$ cat config.mk
export PLATFORM = ihp-sg13g2
export DESIGN_NAME = writeback_arbiter
export DESIGN_NICKNAME = d
export VERILOG_FILES = /design/src/rtl/wb_pkg.sv /design/src/rtl/wb_fifo.sv /design/src/rtl/writeback_arbiter.sv
export SDC_FILE = /design/constraint.sdc
export NUM_CORES = 1
export LEC_CHECK = 0
export ABC_AREA = 1
export BUFFER_PORTS_ARGS = -buffer_cell sg13g2_buf_4
export CAP_MARGIN = 25
export CORE_UTILIZATION = 40
export DETAILED_ROUTE_END_ITERATION = 8
export PLACE_DENSITY_LB_ADDON = 0.08
export SYNTH_ARGS = -nofsm -noshare
export SYNTH_HDL_FRONTEND = slang
export SYNTH_SLANG_ARGS = --single-unit
$ cat constraint.sdc
create_clock -name clk -period 1.15 [get_ports clk]
set_input_delay 0.0575 -clock clk [delete_from_list [all_inputs] [get_ports clk]]
set_output_delay 0.0575 -clock clk [all_outputs]
set_load 0.01 [all_outputs]
$ cat src/rtl/wb_pkg.sv
// Shared writeback types: default widths/depth and the memory-result queue entry.
package wb_pkg;

   localparam int unsigned DefAddrWidth = 5;
   localparam int unsigned DefDataWidth = 32;
   localparam int unsigned DefDepth     = 2;

   typedef struct packed {
      logic [DefAddrWidth-1:0] rd;
      logic [DefDataWidth-1:0] data;
   } wb_entry_t;

endpackage

$ cat src/rtl/wb_fifo.sv
// Memory-result queue: DEPTH entries (power of two), pointers wrap naturally.
module wb_fifo
   import wb_pkg::*;
#(
   parameter int unsigned DEPTH   = DefDepth,
   parameter type         entry_t = wb_entry_t
) (
   input  logic                         clk,
   input  logic                         rst_n,
   input  logic                         push,
   input  logic                         pop,
   input  entry_t                       wdata,
   output entry_t                       rdata,
   output logic                         full,
   output logic                         empty,
   output logic [$clog2(DEPTH+1)-1:0]   count
);

   localparam int unsigned PtrW = $clog2(DEPTH);
   localparam int unsigned CntW = $clog2(DEPTH + 1);

   entry_t          mem_q [DEPTH];
   logic [PtrW-1:0] wr_ptr_q, wr_ptr_d;
   logic [PtrW-1:0] rd_ptr_q, rd_ptr_d;
   logic [CntW-1:0] count_q, count_d;
   logic            do_push, do_pop;

   assign full    = (count_q == CntW'(DEPTH));
   assign empty   = (count_q == '0);
   assign count   = count_q;
   assign rdata   = mem_q[rd_ptr_q];
   assign do_push = push && !full;
   assign do_pop  = pop && !empty;

   always_comb begin
      wr_ptr_d = wr_ptr_q;
      rd_ptr_d = rd_ptr_q;
      count_d  = count_q;
      if (do_push) wr_ptr_d = wr_ptr_q + PtrW'(1);
      if (do_pop)  rd_ptr_d = rd_ptr_q + PtrW'(1);
      unique case ({do_push, do_pop})
         2'b10:   count_d = count_q + CntW'(1);
         2'b01:   count_d = count_q - CntW'(1);
         default: count_d = count_q;
      endcase
   end

   always_ff @(posedge clk) begin
      if (!rst_n) begin
         wr_ptr_q <= '0;
         rd_ptr_q <= '0;
         count_q  <= '0;
      end else begin
         wr_ptr_q <= wr_ptr_d;
         rd_ptr_q <= rd_ptr_d;
         count_q  <= count_d;
      end
   end

   // Storage needs no reset: count gates every read.
   always_ff @(posedge clk) begin
      if (do_push) mem_q[wr_ptr_q] <= wdata;
   end

endmodule

$ cat src/rtl/writeback_arbiter.sv
// Register-file writeback arbiter: ALU first, then queued load results, plus load scoreboard.
// Optional WB_BYPASS_EN: a load arriving to an empty queue with no ALU write goes straight out.
module writeback_arbiter
   import wb_pkg::*;
#(
   parameter int unsigned ADDRESS_WIDTH = DefAddrWidth,
   parameter int unsigned DATA_WIDTH    = DefDataWidth,
   parameter int unsigned DEPTH         = DefDepth
) (
   input  logic                          clk,
   input  logic                          rst_n,
   input  logic                          alu_valid_i,
   input  logic [ADDRESS_WIDTH-1:0]      alu_rd_i,
   input  logic [DATA_WIDTH-1:0]         alu_data_i,
   input  logic                          mem_valid_i,
   input  logic [ADDRESS_WIDTH-1:0]      mem_rd_i,
   input  logic [DATA_WIDTH-1:0]         mem_data_i,
   output logic                          mem_ready_o,
   input  logic                          issue_valid_i,
   input  logic [ADDRESS_WIDTH-1:0]      issue_rd_i,
   output logic [ADDRESS_WIDTH-1:0]      AD3_o,
   output logic                          WE3_o,
   output logic [DATA_WIDTH-1:0]         WD3_o,
   output logic [2**ADDRESS_WIDTH-1:0]   pending_o,
   output logic                          overflow_o
);

   localparam int unsigned NumRegs = 2 ** ADDRESS_WIDTH;

   typedef struct packed {
      logic [ADDRESS_WIDTH-1:0] rd;
      logic [DATA_WIDTH-1:0]    data;
   } entry_t;

   entry_t                     head, mem_entry, in_entry;
   logic                       fifo_full, fifo_empty;
   logic [$clog2(DEPTH+1)-1:0] count;
   logic                       alu_wr, mem_in_ok, bypass, push, pop, mem_wr;

   logic                     we_q, we_d;
   logic [ADDRESS_WIDTH-1:0] ad_q, ad_d;
   logic [DATA_WIDTH-1:0]    wd_q, wd_d;
   logic [NumRegs-1:0]       pending_q, pending_d;
   logic                     overflow_q, overflow_d;

   assign in_entry  = '{rd: mem_rd_i, data: mem_data_i};
   assign alu_wr    = alu_valid_i && (alu_rd_i != '0);
   assign mem_in_ok = mem_valid_i && (mem_rd_i != '0);
   assign mem_ready_o = !fifo_full;

`ifdef WB_BYPASS_EN
   assign bypass = mem_in_ok && fifo_empty && !alu_wr;
`else
   assign bypass = 1'b0;
`endif

   assign pop       = !alu_wr && !fifo_empty;
   assign push      = mem_in_ok && mem_ready_o && !bypass;
   assign mem_wr    = pop || bypass;
   assign mem_entry = pop ? head : in_entry;

   wb_fifo #(
      .DEPTH   (DEPTH),
      .entry_t (entry_t)
   ) u_fifo (
      .clk   (clk),
      .rst_n (rst_n),
      .push  (push),
      .pop   (pop),
      .wdata (in_entry),
      .rdata (head),
      .full  (fifo_full),
      .empty (fifo_empty),
      .count (count)
   );

   always_comb begin
      we_d       = 1'b0;
      ad_d       = '0;
      wd_d       = '0;
      pending_d  = pending_q;
      overflow_d = overflow_q || (mem_valid_i && !mem_ready_o);
      if (alu_wr) begin
         we_d = 1'b1;
         ad_d = alu_rd_i;
         wd_d = alu_data_i;
      end else if (mem_wr) begin
         we_d = 1'b1;
         ad_d = mem_entry.rd;
         wd_d = mem_entry.data;
         pending_d[mem_entry.rd] = 1'b0;
      end
      // Applied after retire so a same-cycle reissue keeps the bit set.
      if (issue_valid_i && (issue_rd_i != '0)) pending_d[issue_rd_i] = 1'b1;
   end

   always_ff @(posedge clk) begin
      if (!rst_n) begin
         we_q       <= 1'b0;
         ad_q       <= '0;
         wd_q       <= '0;
         pending_q  <= '0;
         overflow_q <= 1'b0;
      end else begin
         we_q       <= we_d;
         ad_q       <= ad_d;
         wd_q       <= wd_d;
         pending_q  <= pending_d;
         overflow_q <= overflow_d;
      end
   end

   assign WE3_o      = we_q;
   assign AD3_o      = ad_q;
   assign WD3_o      = wd_q;
   assign pending_o  = pending_q;
   assign overflow_o = overflow_q;

endmodule

==> impl_metrics.toml <==
[run_status]
status = "finished with violations"
violations = "max-fanout violations"

[timing]
worstMarginPinSlew_ns = 0.427
setup_viol = 0
fin_tns_setup_ns = 0
slew_viol_final = 0
slew_headroom = 0.830
clock_skew_ns = 0.00315
final_hold_viol_count = 0
max_clock_freq_mhz = 886
period_share = 0.981
drv_fanout = 1
rsz0062_at_grt = "true"
finalCriticalPeriod_ns = 1.13

[worst_setup_path]
crit_fanout = 8
r2r_slack_ns = 0.02
cp-start-kind = "flop"
rr_worst_depth = 8
path_class = "reg2reg"
worstPathArrival_ns = 1.38
critical_path.endpoint_type = "flop"
r2r-end = "pending_o[5]"
critPathRequiredTime_ns = 1.40

[route]
post_drt_wl_per_cell_um = 21.2
first_pass_iters = 4
wl_metal2_um = 15500
wl_metal4_um = 202
detail_route.iter0.violations = 201
wl_um = 27300
vias = 6196
wl_metal3_um = 11600
drc = 0
vias_per_cell = 4.82
drt.antenna.violating_nets = 0

[global_routing]
grt_pass1_vias = 6672
grt_usage = 0.0827
antenna_found_initial = 0
grt_start_max_net_pins = 17
grt_pass1_wl_um = 42900
gr-total-overflow = 0

[place]
dp_hpwl_um = 20100
placement.io_buffers = 155
routabilityCongestion = 0.513
dp.cells = 1129

[logic_synthesis]
synthCells = 767
avgSynthCellArea_um2 = 16.2
synth.top_cells.by_count = "153 x nand2_1, 150 x dfrbpq_1, 145 x a21oi_1"
synth_top_area_share = 0.590
netlist_area_um2 = 12500
synth_ff_type = "dfrbpq_1"
yosysUniqueCellTypes = 26
ys_seq_area_frac = 0.590
synth_most_common_cell = "nand2_1"
yosysWarnings = 1
yosysTopAreaCell = "dfrbpq_1"
yosys-top-cells-area = "dfrbpq_1 59%, a21oi_1 11%, nand2_1 8.9%"
synth-seq-cells = 150

[floorplanning]
die_w_um = 212
die_h_um = 212
taps = 0
num_io_pins = 156
num_rows = 46
coreArea_um2 = 30600
initial_core_util = 0.407
dieArea_um2 = 44700

[finish]
nNetsFinal = 1362
syn2layout_area_growth_pct = 58.2
diodes = 0
final_cell_count_no_fill = 1286
drive_above_1_share = 0.240

[clock_network]
insertion_delay_ns = 0.37
cts-root-buf = "buf_8"
cts_tree = "done"
cts-buffers-inserted = 49
path_clk_slew_ns = 0.03
cts_max_level = 5
cts_sinks = 150
clock_path_buffers = 3

[hold_path]
worstHoldPathType = "in2reg"
hold_start = "issue_rd_i[0]"
whs_path_depth = 4
min_to = "pending_o[8]"

[power]
cellLeakagePower_nw = 847
p_per_area_nw_per_um2 = 900
peakVddDrop_v = 0.0376
report.power.total_w = 0.0177

[flow_run]
maxCapViolCount = 0
==> report_power, final <==
part | internal (W) | switching [W]
Combinational | 0.00159 | 0.00136
Sequential | 0.00853 | 0.000331
Clock | 0.00415 | 0.00179
==> kinds of logic (layout without fill, tap and decap cells) <==
group	after synthesis	in the layout	share of synthesized area
other	1	150	0.000582
AND/OR/NAND/NOR	331	331	0.216
buffers and inverters	95	465	0.0513
XOR/XNOR	1	1	0.00116
multiplexers	5	5	0.00728
flip-flops	150	150	0.590
AO/OA/AOI/OAI	184	184	0.134
==> per-stage QoR <==
step,hold WS [ns],instance area (um^2),setup slack [ns],utilization
finish,0.0673,19700,0.0213,0.644
global placement,0.233,16400,-0.0361,0.534
global route,0.0694,19700,-0.0825,0.644
CTS,0.0425,19400,-0.000701,0.634
detailed placement,0.236,16400,-0.0497,0.534
floorplan,0.145,13500,0.0609,-
==> placed cells by master (no fill, tap or decap), types with 3 or more instances in the layout <==
cell	count
buf_4	162
tiehi	150
dfrbpq_1	148
nand2_1	143
a21oi_1	134
dlygate4sd3_1	87
inv_1	57
buf_1	55
buf_8	48
nor2_1	42
o21ai_1	39
nor2b_1	36
nand3_1	34
nand2b_1	34
buf_2	34
nand2_2	17
buf_16	16
a21oi_2	11
nor2_2	10
nor3_1	7
mux2_1	5
inv_2	4
nor4_1	3
==> layout make-up <==
type                            instances  area [um^2]
Clock buffer                           49         1500
Clock inverter                         10         54.4
Fill cell                            1545        10900
Inverter                               52          296
Multi-Input combinational cell        521         4570
Sequential cell                       150         7350
Tie cell                              150         1090
Timing Repair Buffer                  354         4850
==> registers in the layout, indices dropped and copies added (netlist names), named ones only <==
signal,cells
overflow_o,1
AD3_o,5
u_fifo.wr_ptr_q,1
WD3_o,32
u_fifo.rd_ptr_q,1
u_fifo.count,2
pending_o,32
WE3_o,1
u_fifo.mem_q,74
==> worst max-delay path by stage <==
stage	slack [ns]	to	start
after global placement	-0.04	WD3_o[28]	flop
after detailed placement	-0.05	WD3_o[20]	flop
after CTS	-0.0007	pending_o[0]	u_fifo.count[0]
after floorplan	0.06	pending_o[1]	u_fifo.count[0]
final	0.02	pending_o[5]	flop
after global routing	-0.08	pending_o[6]	flop
==> critical path: stages (launching register included) <==
cell	delay (ns)
dfrbpq_2	0.22
mux2_1	0.19
nand3_1	0.07
nand2_2	0.08
buf_2	0.09
nor2_2	0.13
nand3_1	0.13
nand2_2	0.06
a21oi_2	0.06
==> per-layer routing <==
| layer | up-vias | part of all wire | track usage |
|---|---|---|---|
| Metal4 | 0 | 0.0074 | 0.0000989 |
| Metal1 | 3495 | - | - |
| Metal5 | - | 0 | 0 |
| Metal3 | 42 | 0.43 | 0.128 |
| Metal2 | 2659 | 0.57 | 0.212 |
==> timing repair <==
action                                  in CTS  in global routing
hold buffers                                88                  0
setup buffers                                3                  9
pin swaps                                    5                 20
hold endpoints to repair                   140                  0
endpoints found under the setup margin      57                132
gates resized for setup                     12                 56
No activity file was read; power rests on OpenSTA's default activity.
